[config.mk]
export PLATFORM = asap7
export DESIGN_NAME = flash_audio_reader
export DESIGN_NICKNAME = d
export VERILOG_FILES = /design/src/rtl/flash_audio_reader.sv
export SDC_FILE = /design/constraint.sdc
export NUM_CORES = 1
export LEC_CHECK = 0
export ABC_AREA = 1
export BUFFER_PORTS_ARGS = -buffer_cell BUFx2_ASAP7_75t_R
export CORE_MARGIN = 0.5
export CORE_UTILIZATION = 45
export CORNER = WC
export DETAILED_ROUTE_END_ITERATION = 10
export PLACE_DENSITY = 0.67
export SYNTH_ARGS = -nofsm -noshare
export SYNTH_HDL_FRONTEND = slang
export SYNTH_SLANG_ARGS = --single-unit
[constraint.sdc]
# times in ps, capacitances in fF
create_clock -name clk_50 -period 810 [get_ports clk_50]
set_input_delay 40.5 -clock clk_50 [delete_from_list [all_inputs] [get_ports clk_50]]
set_output_delay 40.5 -clock clk_50 [all_outputs]
set_load 5 [all_outputs]
[src/rtl/flash_audio_reader.sv]
// flash_audio_reader: turns rising edges of the divided sample clock into 8-bit samples, two per 32-bit flash word, walked forward or backward.
// Waits on flash_waitrequest with address held; optional PAUSE_MUTE_EN zeroes audio_data while play is low.
module flash_audio_reader #(
    parameter int                ADDR_W    = 23,
    parameter logic [ADDR_W-1:0] LAST_ADDR = 23'h7FFFF
) (
    input  logic              clk_50,
    input  logic              reset,
    input  logic              sample_clk,
    input  logic              play,
    input  logic              direction,
    input  logic              restart,
    output logic [ADDR_W-1:0] flash_addr,
    output logic              flash_read,
    input  logic              flash_waitrequest,
    input  logic [31:0]       flash_readdata,
    input  logic              flash_readdatavalid,
    output logic [7:0]        audio_data,
    output logic              audio_valid,
    output logic              underrun
);

    typedef enum logic [1:0] {IDLE, READ, WAIT_DATA, HALF} state_t;

    state_t            state_q, state_d;
    logic              sync1_q, sync2_q, hist_q;
    logic              tick, go;
    logic              pend_q;
    logic [ADDR_W-1:0] pend_tgt_q, addr_q, addr_d, restart_tgt, step_addr;
    logic [7:0]        audio_q, second_q;
    logic              audio_valid_q, underrun_q;
    logic              first_en, second_en, load_tgt, use_pend, set_pend;
    logic              unused_low_bytes;

    assign tick        = sync2_q & ~hist_q;
    assign go          = tick & play;
    assign restart_tgt = direction ? LAST_ADDR : '0;
    assign step_addr   = direction ? ((addr_q == '0) ? LAST_ADDR : addr_q - ADDR_W'(1))
                                   : ((addr_q == LAST_ADDR) ? '0 : addr_q + ADDR_W'(1));
    // Only the high byte of each 16-bit PCM sample is played.
    assign unused_low_bytes = ^{flash_readdata[23:16], flash_readdata[7:0]};

    always_ff @(posedge clk_50) begin
        if (reset) begin
            state_q <= IDLE;
        end else begin
            state_q <= state_d;
        end
    end

    always_comb begin
        state_d = state_q;
        case (state_q)
            IDLE:      if (!restart && go) state_d = READ;
            READ:      if (!flash_waitrequest) state_d = WAIT_DATA;
            WAIT_DATA: if (flash_readdatavalid) state_d = (pend_q || restart) ? IDLE : HALF;
            HALF:      if (restart || go) state_d = IDLE;
            default:   state_d = IDLE;
        endcase
    end

    always_comb begin
        flash_read = 1'b0;
        first_en   = 1'b0;
        second_en  = 1'b0;
        load_tgt   = 1'b0;
        use_pend   = 1'b0;
        set_pend   = 1'b0;
        case (state_q)
            IDLE: load_tgt = restart;
            READ: begin
                flash_read = 1'b1;
                set_pend   = restart;
            end
            WAIT_DATA: begin
                if (flash_readdatavalid) begin
                    // A restart seen during the transaction discards the returned word.
                    if (pend_q || restart) begin
                        load_tgt = 1'b1;
                        use_pend = !restart;
                    end else begin
                        first_en = 1'b1;
                    end
                end else begin
                    set_pend = restart;
                end
            end
            HALF: begin
                if (restart) load_tgt = 1'b1;
                else if (go) second_en = 1'b1;
            end
            default: ;
        endcase
    end

    always_comb begin
        addr_d = addr_q;
        if (load_tgt)       addr_d = use_pend ? pend_tgt_q : restart_tgt;
        else if (second_en) addr_d = step_addr;
    end

    always_ff @(posedge clk_50) begin
        if (reset) begin
            sync1_q       <= 1'b0;
            sync2_q       <= 1'b0;
            hist_q        <= 1'b0;
            pend_q        <= 1'b0;
            pend_tgt_q    <= '0;
            addr_q        <= '0;
            audio_q       <= 8'h00;
            second_q      <= 8'h00;
            audio_valid_q <= 1'b0;
            underrun_q    <= 1'b0;
        end else begin
            sync1_q       <= sample_clk;
            sync2_q       <= sync1_q;
            hist_q        <= sync2_q;
            addr_q        <= addr_d;
            audio_valid_q <= first_en | second_en;
            if (set_pend) begin
                pend_q     <= 1'b1;
                pend_tgt_q <= restart_tgt;
            end else if (load_tgt) begin
                pend_q     <= 1'b0;
            end
            if (first_en) begin
                audio_q  <= direction ? flash_readdata[31:24] : flash_readdata[15:8];
                second_q <= direction ? flash_readdata[15:8]  : flash_readdata[31:24];
            end else if (second_en) begin
                audio_q  <= second_q;
            end
            if (tick && (state_q == READ || state_q == WAIT_DATA)) underrun_q <= 1'b1;
        end
    end

`ifdef PAUSE_MUTE_EN
    logic mute_q;

    always_ff @(posedge clk_50) begin
        if (reset) begin
            mute_q <= 1'b0;
        end else begin
            mute_q <= ~play;
        end
    end

    assign audio_data = mute_q ? 8'h00 : audio_q;
`else
    assign audio_data = audio_q;
`endif

    assign flash_addr  = addr_q;
    assign audio_valid = audio_valid_q;
    assign underrun    = underrun_q;

endmodule

==> results.yml, run 1 <==
outcome:
  outcome: "finished clean"
place:
  dpl.hpwl_um: 840
  routabilityCongestion: 0.540
  io_buffers: 57
  dpl_worst_slack_ps: 220
yosys:
  synth.largest_area_cell: "DFFHQNx1"
  synthArstFlopShare: 0
  yosysMostFrequentCell: "NAND2x1"
  yosys_most_used_dff: "DFFHQNx1"
  synth_fp_nets: 582
  synth_commonest_cells: "NAND2x1, NOR2x1, AO21x1"
  synth_cell_types: 30
  synthesis.area_sq_um: 59.2
  postSynthAreaPerCell_sq_um: 0.109
  synth_area_leaders: "DFFHQNx1, NAND2x1, NOR2x1, AOI21x1, AO21x1"
  synth-xor-area-share: 0.0135
  synth_warnings: 1
  synth_compound_area_frac: 0.291
  synth_comb_area_leader: "simple AND/OR/NAND/NOR gates"
  ys_seq_area_frac: 0.236
  synth_fa_ha_area_frac: 0
  synth_simple_gate_area_share: 0.359
  syn_inst: 542
  synth-seq-cells: 48
  yosys.area.top_type_share: 0.236
detailed_routing:
  viasPerCell: 6.68
  initialDrtViolationCount: 40
  routedWlPerCell_um: 1.75
  drc: 0
  m2_length_um: 465
  ant_nets: 0
  m4_length_um: 85
  vias: 4394
  dr.pass1.iters: 3
  wl_um: 1150
  wl_m3_um: 580
critical_path:
  criticalPathCategory: "flop to flop"
  crit_required_ps: 873
  path_cells: "INVx2 > NOR2x2 > NAND2x1 > NOR2x1 > AO21x2 > NOR2x2 > AOI21x1 > BUFx2 > AOI21x1"
  cp_num_cells: 9
  worstPathArrival_ps: 661
  worst-path-buf-inv: 2
  crit_slowest_cell: "DFFHQNx1"
  max_stage_delay_ps: 108
  reg2reg_depth: 9
  critPathLaunchType: "flop"
  end_kind: "flop"
  crit_family: "simple AND/OR/NAND/NOR gates"
  worstPathMaxFanout: 24
sta:
  fin_tns_setup_ps: 0
  post-route-period-util: 0.739
  fin_ws_ps: 212
  tightest_slew_ps: 249
  setup_viol: 0
  maxSlewViolCount: 0
  max_freq_mhz: 1670
  maxSlewHeadroom: 0.221
  worst_clock_skew_ps: 6.35
  rsz0062_at_grt: "false"
  period_needed_ps: 598
  finalHoldViolations: 0
clock_network:
  cts-resized-gates: 0
  cts.path.max_buffers: 2
  clk_pin_slew_worst_paths_ps: 43
  cts.htree.levels: 2
  cts_root_buf: "BUFx4"
  cts_buffers: 5
  cts_sinks: 48
  clock_latency_ps: 86
  cts_tree: "built"
pwr:
  p_leak_nw: 765
  cellPowerDensity_mw_per_mm2: 4080
  ir_worst_vdd_mv: 0.984
final_layout:
  areaGrowthSynthToFinish_pct: 7.85
  drive_gt1_frac: 0.286
  fill_cells: 713
  nets: 613
  diodes: 0
die:
  die_h_um: 12.5
  start_util: 0.458
  std_cell_rows: 42
  die_x_um: 12.5
  core_sq_um: 129
  io_pins: 74
  die_area_sq_um: 156
global_routing:
  grt_overflow: 0
  grt_pass1_wl_um: 1890
  grt_start_max_net_pins: 35
  track_usage: 0.0943
  grt_pass1_vias: 4142
min_path:
  min_path_type: "input port to flop"
  worstHoldPathCells: 3
run:
  max_cap_viol_count: 0
-- per-layer routing --
layer | GRT usage | part of all wire
M4 | 0.0194 | 0.074
M2 | 0.217 | 0.40
M3 | 0.203 | 0.50
M5 | 0.0152 | 0.016
M7 | 0 | 0
M6 | 0 | 0
-- layout make-up --
cell class              instances  area (sq um)  share of cell area
clock buffers                   7         0.831              0.0130
clock inverters                 1         0.117             0.00183
multi-input cells             399          39.3               0.616
inverters                      56          2.57              0.0402
well taps                      84          2.45              0.0383
repair buffers                 63          4.59              0.0719
flip-flops and latches         48          14.0               0.219
-- report_power, final --
part | total, mW | leakage [nW] | switching (mW) | internal [mW]
clock network | 0.0346 | 16.5 | 0.0192 | 0.0153
logic | 0.139 | 621 | 0.0847 | 0.0533
registers | 0.0872 | 127 | 0.0178 | 0.0693
total | 0.260 | 765 | 0.122 | 0.138
-- cells in the final DEF (no fill, tap or decap), types with 8 or more instances in the layout --
cell type	n
NAND2x1	76
NOR2x1	67
BUFx2	63
AO21x1	61
INVx1	49
DFFHQNx1	48
AOI21x1	47
AND2x2	34
OA21x2	27
OAI21x1	22
AND3x1	12
OR3x1	9
NOR2x2	8
-- worst register-to-register path, stage delays in order (launching register included) --
cell,delay [ps]
DFFHQNx1,108
INVx2,35
NOR2x2,26
NAND2x1,33
NOR2x1,25
AO21x2,82
NOR2x2,101
AOI21x1,36
BUFx2,93
AOI21x1,36
-- per-stage QoR --
| stage | instances | area, sq um | utilization | power, mW | hold WS, ps |
|---|---|---|---|---|---|
| floorplan | 542 | 59.2 | - | 0.217 | 49.0 |
| global placement | 648 | 62.8 | 0.486 | 0.227 | 77.5 |
| detailed placement | 648 | 62.8 | 0.486 | 0.228 | 77.6 |
| CTS | 658 | 63.9 | 0.494 | 0.262 | 5.68 |
| global route | 658 | 63.9 | 0.494 | 0.271 | 0.316 |
| finish | 658 | 63.9 | 0.494 | 0.260 | 6.54 |
-- sequential cells by signal, indices dropped and copies added, names as in the netlist --
register	count
audio_data	8
audio_valid	1
flash_addr	23
hist_q	1
pend_q	1
pend_tgt_q	1
second_q	8
state_q	2
sync1_q	1
sync2_q	1
underrun	1
-- cells by family (layout without fill, tap and decap cells) --
kind of cell | count (synthesis) | after routing
flip-flops | 48 | 48
XOR/XNOR | 5 | 5
buffers and inverters | 95 | 127
AO/OA/AOI/OAI | 165 | 165
AND/OR/NAND/NOR | 229 | 229
-- what timing repair did --
item	CTS	global route
hold buffers	2	0
endpoints found under the setup margin	0	0
setup buffers	0	0
endpoints found under the hold margin	2	0
-- final timing paths --
| path | startpoint | to | slack, ps |
|---|---|---|---|
| max | state_q[0] | flash_addr[8] | 212 |
| min | sample_clk | sync1_q | 7 |
| max reg2reg | state_q[0] | flash_addr[8] | 212 |
| min reg2reg | sync1_q | sync2_q | 78 |
Note: power is estimated with default switching activity, not from simulation.
==> run 2, diff against run 1 <==
==> constraint.sdc (replaced) <==
# times in ps, capacitances in fF
create_clock -name clk_50 -period 560 [get_ports clk_50]
set_input_delay 28 -clock clk_50 [delete_from_list [all_inputs] [get_ports clk_50]]
set_output_delay 28 -clock clk_50 [all_outputs]
set_load 5 [all_outputs]
==> run 2 against run 1 <==
Critical path depth unchanged. Combinational power up 47%. First-iteration DRC count rose by 10%. Critical path type unchanged. Sequential power increased by 44%. Critical endpoint is now flash_addr[7]. Fmax grew 18%. Clock skew down 0.57 ps. Largest cell class unchanged. Non-clock buffer count grew 10. Setup slack got worse by 160 ps.
==> results.yml, run 2 (same netlist as run 1, synthesis figures left out) <==
critical_path:
  max_stage_delay_ps: 108
  regToRegStartpoint: "state_q[0]"
  worstPathMaxFanout: 19
  worst-path-buf-inv: 2
  worstPathArrival_ps: 569
  critPathLaunchType: "flop"
  r2r_setup_slack_ps: 55
  crit_family: "simple AND/OR/NAND/NOR gates"
  crit_slowest_cell: "DFFHQNx1"
  end_kind: "flop"
  crit_start: "state_q[0]"
  path_cells: "INVx2 > NOR2x2 > NAND2x1 > NOR2x1 > AO21x2 > NOR2x2 > AOI21x1 > BUFx3 > AOI21x1"
  r2r-end: "flash_addr[7]"
  crit_required_ps: 624
  criticalPathCategory: "flop to flop"
  reg2reg_depth: 9
clock_network:
  cts_root_buf: "BUFx4"
  cts.path.max_buffers: 2
  clock_latency_ps: 86
  postCtsHoldBufs: 7
  cts_tree: "built"
  cts_buffers: 5
  cts-resized-gates: 0
  clk_pin_slew_worst_paths_ps: 41
  cts_sinks: 48
  cts_setup_buffers: 0
  cts.htree.levels: 2
detailed_routing:
  m4_length_um: 83
  dr.pass1.iters: 2
  routedWlPerCell_um: 1.79
  vias: 4479
  m2_length_um: 494
  wl_um: 1190
  viasPerCell: 6.72
  ant_nets: 0
  wl_m3_um: 594
  drc: 0
  initialDrtViolationCount: 44
sta:
  maxSlewViolCount: 0
  period_needed_ps: 505
  fin_hold_ws_ps: 3.16
  maxSlewHeadroom: 0.358
  fin_tns_setup_ps: 0
  finalHoldViolations: 0
  post-route-period-util: 0.902
  worst_clock_skew_ps: 5.78
  tightest_slew_ps: 206
  rsz0062_at_grt: "false"
  max_freq_mhz: 1980
  setup_viol: 0
place:
  routabilityCongestion: 0.531
  placed_cell_area_sq_um: 63.3
  dpl.hpwl_um: 864
  io_buffers: 57
min_path:
  worstHoldPathCells: 4
  min_path_type: "input port to flop"
  worstHoldEndpoint: "second_q[5]"
  hp-start: "flash_readdata[29]"
die:
  core_sq_um: 129
  start_util: 0.458
  die_x_um: 12.5
  std_cell_rows: 42
  die_area_sq_um: 156
  die_h_um: 12.5
  io_pins: 74
final_layout:
  final_area_sq_um: 65.0
  diodes: 0
  nets: 623
  fill_cells: 728
  final_cell_mix: "NAND2x1, BUFx2, NOR2x1"
  drive_gt1_frac: 0.297
  register_area_sq_um: 14.0
  largest_reg_flops: 23
  final_common_cell: "NAND2x1"
  areaGrowthSynthToFinish_pct: 9.72
  multi_input_area_sq_um: 39.3
global_routing:
  grt_pass1_vias: 4329
  track_usage: 0.0989
  grt_overflow: 0
  grt_start_max_net_pins: 43
  grt_pass1_wl_um: 1970
outcome:
  outcome: "finished clean"
pwr:
  p_leak_nw: 789
  cellPowerDensity_mw_per_mm2: 6010
  ir_worst_vdd_mv: 1.82
run:
  max_cap_viol_count: 0
-- run 2: changes by cell type in the layout (fill, tap and decap cells not counted) --
| cell | previous run | this run |
|---|---|---|
| BUFx2 | 63 | 69 |
| BUFx3 | 0 | 2 |
| BUFx6f | 0 | 2 |
| BUFx24 | 0 | 1 |
| BUFx4f | 1 | 0 |
| INVx6 | 1 | 0 |
-- run 2: area by class of cell --
class / count / share of cell area
tap: 84 / 0.0377
inverter: 56 / 0.0395
sequential: 48 / 0.215
timing repair buffer: 73 / 0.0846
clock buffer: 7 / 0.0177
multi-input combinational: 399 / 0.605
-- run 2: worst max path at each step --
stage          cells after the start             end  slack [ps]
6_report                           9   flash_addr[7]          55
5_1_grt                            9   flash_addr[7]          30
4_1_cts                            9   flash_addr[7]          56
3_5_place_dp                       9  flash_addr[17]          64
3_3_place_gp                       9   flash_addr[5]          72
2_1_floorplan                      9  flash_addr[20]         121
-- run 2: routing by layer --
layer  share of wire  GRT usage  up-vias
M4             0.070     0.0189       28
M3              0.50      0.208      210
M5             0.016     0.0166        0
M7                 0          0        -
M2              0.41      0.233     2417
M6                 0          0        0
M1                 -          -     1824
-- run 2: stage by stage --
| stage | setup slack, ps | instances | power (mW) | util |
|---|---|---|---|---|
| after floorplan | 121 | 542 | 0.313 | - |
| after global placement | 71.7 | 653 | 0.331 | 0.490 |
| after detailed placement | 64.4 | 653 | 0.334 | 0.490 |
| after CTS | 56.1 | 667 | 0.392 | 0.503 |
| after global routing | 30.3 | 667 | 0.406 | 0.503 |
| final | 54.9 | 667 | 0.390 | 0.503 |
-- run 2: worst register-to-register path, delay by kind of cell, from the launching register on --
family	cells	stage delay (ps)
flops	1	108
buf+inv	2	104
simple gates	4	144
compound gates	3	128
-- run 2: report_power, final --
| part | switching [mW] | internal [mW] |
|---|---|---|
| registers | 0.0255 | 0.100 |
| logic | 0.125 | 0.0795 |
| clock network | 0.0270 | 0.0326 |
==> run 3, diff against run 2 <==
--- a/config.mk
+++ b/config.mk
@@ -7,7 +7,7 @@
 export LEC_CHECK = 0
 export ABC_AREA = 1
 export BUFFER_PORTS_ARGS = -buffer_cell BUFx2_ASAP7_75t_R
-export CORE_MARGIN = 0.5
+export CORE_MARGIN = 1
 export CORE_UTILIZATION = 45
 export CORNER = WC
 export DETAILED_ROUTE_END_ITERATION = 10
==> constraint.sdc (replaced) <==
# times in ps, capacitances in fF
create_clock -name clk_50 -period 470 [get_ports clk_50]
set_input_delay 23.5 -clock clk_50 [delete_from_list [all_inputs] [get_ports clk_50]]
set_output_delay 23.5 -clock clk_50 [all_outputs]
set_load 5 [all_outputs]
==> run 3 against run 2 <==
Global-route usage fell by 1.4 points. Worst hold slack got worse by 0.70 ps. First-iteration DRC count did not move. Setup slack got worse by 38 ps. Cell count rose by 5.2%. Highest routed layer unchanged.
==> results.yml, run 3 (same netlist as run 1, synthesis figures left out) <==
outcome:
  outcome: "finished clean"
final_layout:
  final_common_cell: "BUFx2"
  areaGrowthSynthToFinish_pct: 13.6
  largest_reg_flops: 23
  final_cells: 702
  nets: 657
  drive_gt1_frac: 0.338
  diodes: 0
  final_cell_mix: "BUFx2, NAND2x1, NOR2x1"
min_path:
  min_path_type: "input port to flop"
  worstHoldEndpoint: "pend_q"
  hp-start: "reset"
  worstHoldPathCells: 2
pwr:
  pwr-share-clk: 0.128
  p_leak_nw: 820
  switching_share: 0.461
  cellPowerDensity_mw_per_mm2: 7010
  internal_power_uw: 253
  ir_worst_vdd_mv: 2.02
  comb_power_share: 0.575
  seq_power_share: 0.297
  power.switching_uw: 217
global_routing:
  grt_overflow: 0
  grt_start_max_net_pins: 43
  grt_pass1_wl_um: 2020
  grt_pass1_vias: 4390
  track_usage: 0.0849
detailed_routing:
  viasPerCell: 6.56
  drc: 0
  initialDrtViolationCount: 44
  wl_um: 1230
  vias: 4602
  ant_nets: 0
  routedWlPerCell_um: 1.75
  dr.pass1.iters: 4
die:
  core_sq_um: 129
  die_area_sq_um: 181
  io_pins: 74
  die_h_um: 13.5
  std_cell_rows: 42
  start_util: 0.458
  die_x_um: 13.5
critical_path:
  crit_required_ps: 536
  reg2reg_depth: 8
  r2r_setup_slack_ps: 17
  worstPathMaxFanout: 6
  crit_start: "flash_addr[0]"
  critPathLaunchType: "flop"
  worstPathArrival_ps: 519
  end_kind: "flop"
  r2r-end: "flash_addr[16]"
  criticalPathCategory: "flop to flop"
  regToRegStartpoint: "flash_addr[0]"
sta:
  maxSlewHeadroom: 0.382
  tightest_slew_ps: 198
  post-route-period-util: 0.964
  max_freq_mhz: 2210
  period_needed_ps: 453
  worst_clock_skew_ps: 6.30
  setup_viol: 0
  maxSlewViolCount: 0
  rsz0062_at_grt: "true"
  finalHoldViolations: 0
  fin_ws_ps: 16.7
clock_network:
  cts.path.max_buffers: 2
  cts_sinks: 48
  clk_pin_slew_worst_paths_ps: 45
  cts_root_buf: "BUFx4"
  cts_tree: "built"
  cts_buffers: 5
  cts.htree.levels: 2
  clock_latency_ps: 87
place:
  routabilityCongestion: 0.550
  dpl_worst_slack_ps: 13.9
  dp.cells: 677
  io_buffers: 57
  dpl.hpwl_um: 933
run:
  max_cap_viol_count: 0
[run 3: changes by cell type in the layout (fill, tap and decap cells not counted), moves of 2 or more]
cell and delta:
BUFx2 +31, BUFx3 +3, BUFx5 +2, BUFx6f -2
[run 3: critical path: stages, from the launching register on]
cell	delay, ps
DFFHQNx1	114
NOR2x2	44
NAND2x1	52
NOR2x2	48
NAND2x1	57
AND2x2	47
OAI21x1	14
AO21x1	37
AOI21x1	17
[run 3: per-layer routing]
| metal | wire (um) | vias to the layer above | track usage |
|---|---|---|---|
| M7 | 0 | - | 0 |
| M6 | 0 | 0 | 0 |
| M5 | 22 | 0 | 0.0148 |
| M4 | 102 | 29 | 0.0227 |
| M3 | 604 | 215 | 0.177 |
| M2 | 497 | 2465 | 0.196 |
| M1 | - | 1893 | - |
[run 3: layout make-up]
| cell class | count | area [sq um] |
|---|---|---|
| multi-input combinational | 399 | 39.3 |
| inverter | 56 | 2.58 |
| sequential | 48 | 14.0 |
| clock inverter | 1 | 0.117 |
| clock buffer | 7 | 0.831 |
| tap | 84 | 2.45 |
| timing repair buffer | 107 | 7.96 |
| fill | 707 | 62.0 |
[run 3: power by group through the flow]
stage / registers [mW] / clock network (mW) / logic (mW)
after global placement: 0.145 / 0 / 0.262
after global routing: 0.141 / 0.0638 / 0.285
after floorplan: 0.132 / 0 / 0.241
final: 0.140 / 0.0603 / 0.271
after CTS: 0.141 / 0.0610 / 0.267
after detailed placement: 0.145 / 0 / 0.265
[run 3: worst max path at each step]
stage / endpoint / slack (ps) / cells past startpoint
finish: flash_addr[16] / 17 / 8
global route: flash_addr[16] / -1 / 8
CTS: flash_addr[9] / 6 / 9
detailed placement: flash_addr[9] / 14 / 9
global placement: flash_addr[9] / 17 / 9
floorplan: flash_addr[20] / 31 / 9
[run 3: repair_timing]
action                                  4_1_cts  5_1_grt
setup buffers                                 0        5
hold buffers                                 12        0
hold endpoints to repair                     10        0
resized for setup                             0        1
endpoints found under the setup margin        0       12
[run 3: metrics by stage]
stage	cell area, sq um	power (mW)	utilization	hold WS [ps]	TNS, ps
final	67.3	0.471	0.521	2.46	0
after floorplan	59.2	0.373	-	32.0	0
after detailed placement	65.1	0.410	0.503	60.9	0
after CTS	66.9	0.469	0.518	3.91	0
after global routing	67.3	0.490	0.521	6.31	-2.14
after global placement	65.1	0.407	0.503	60.8	0
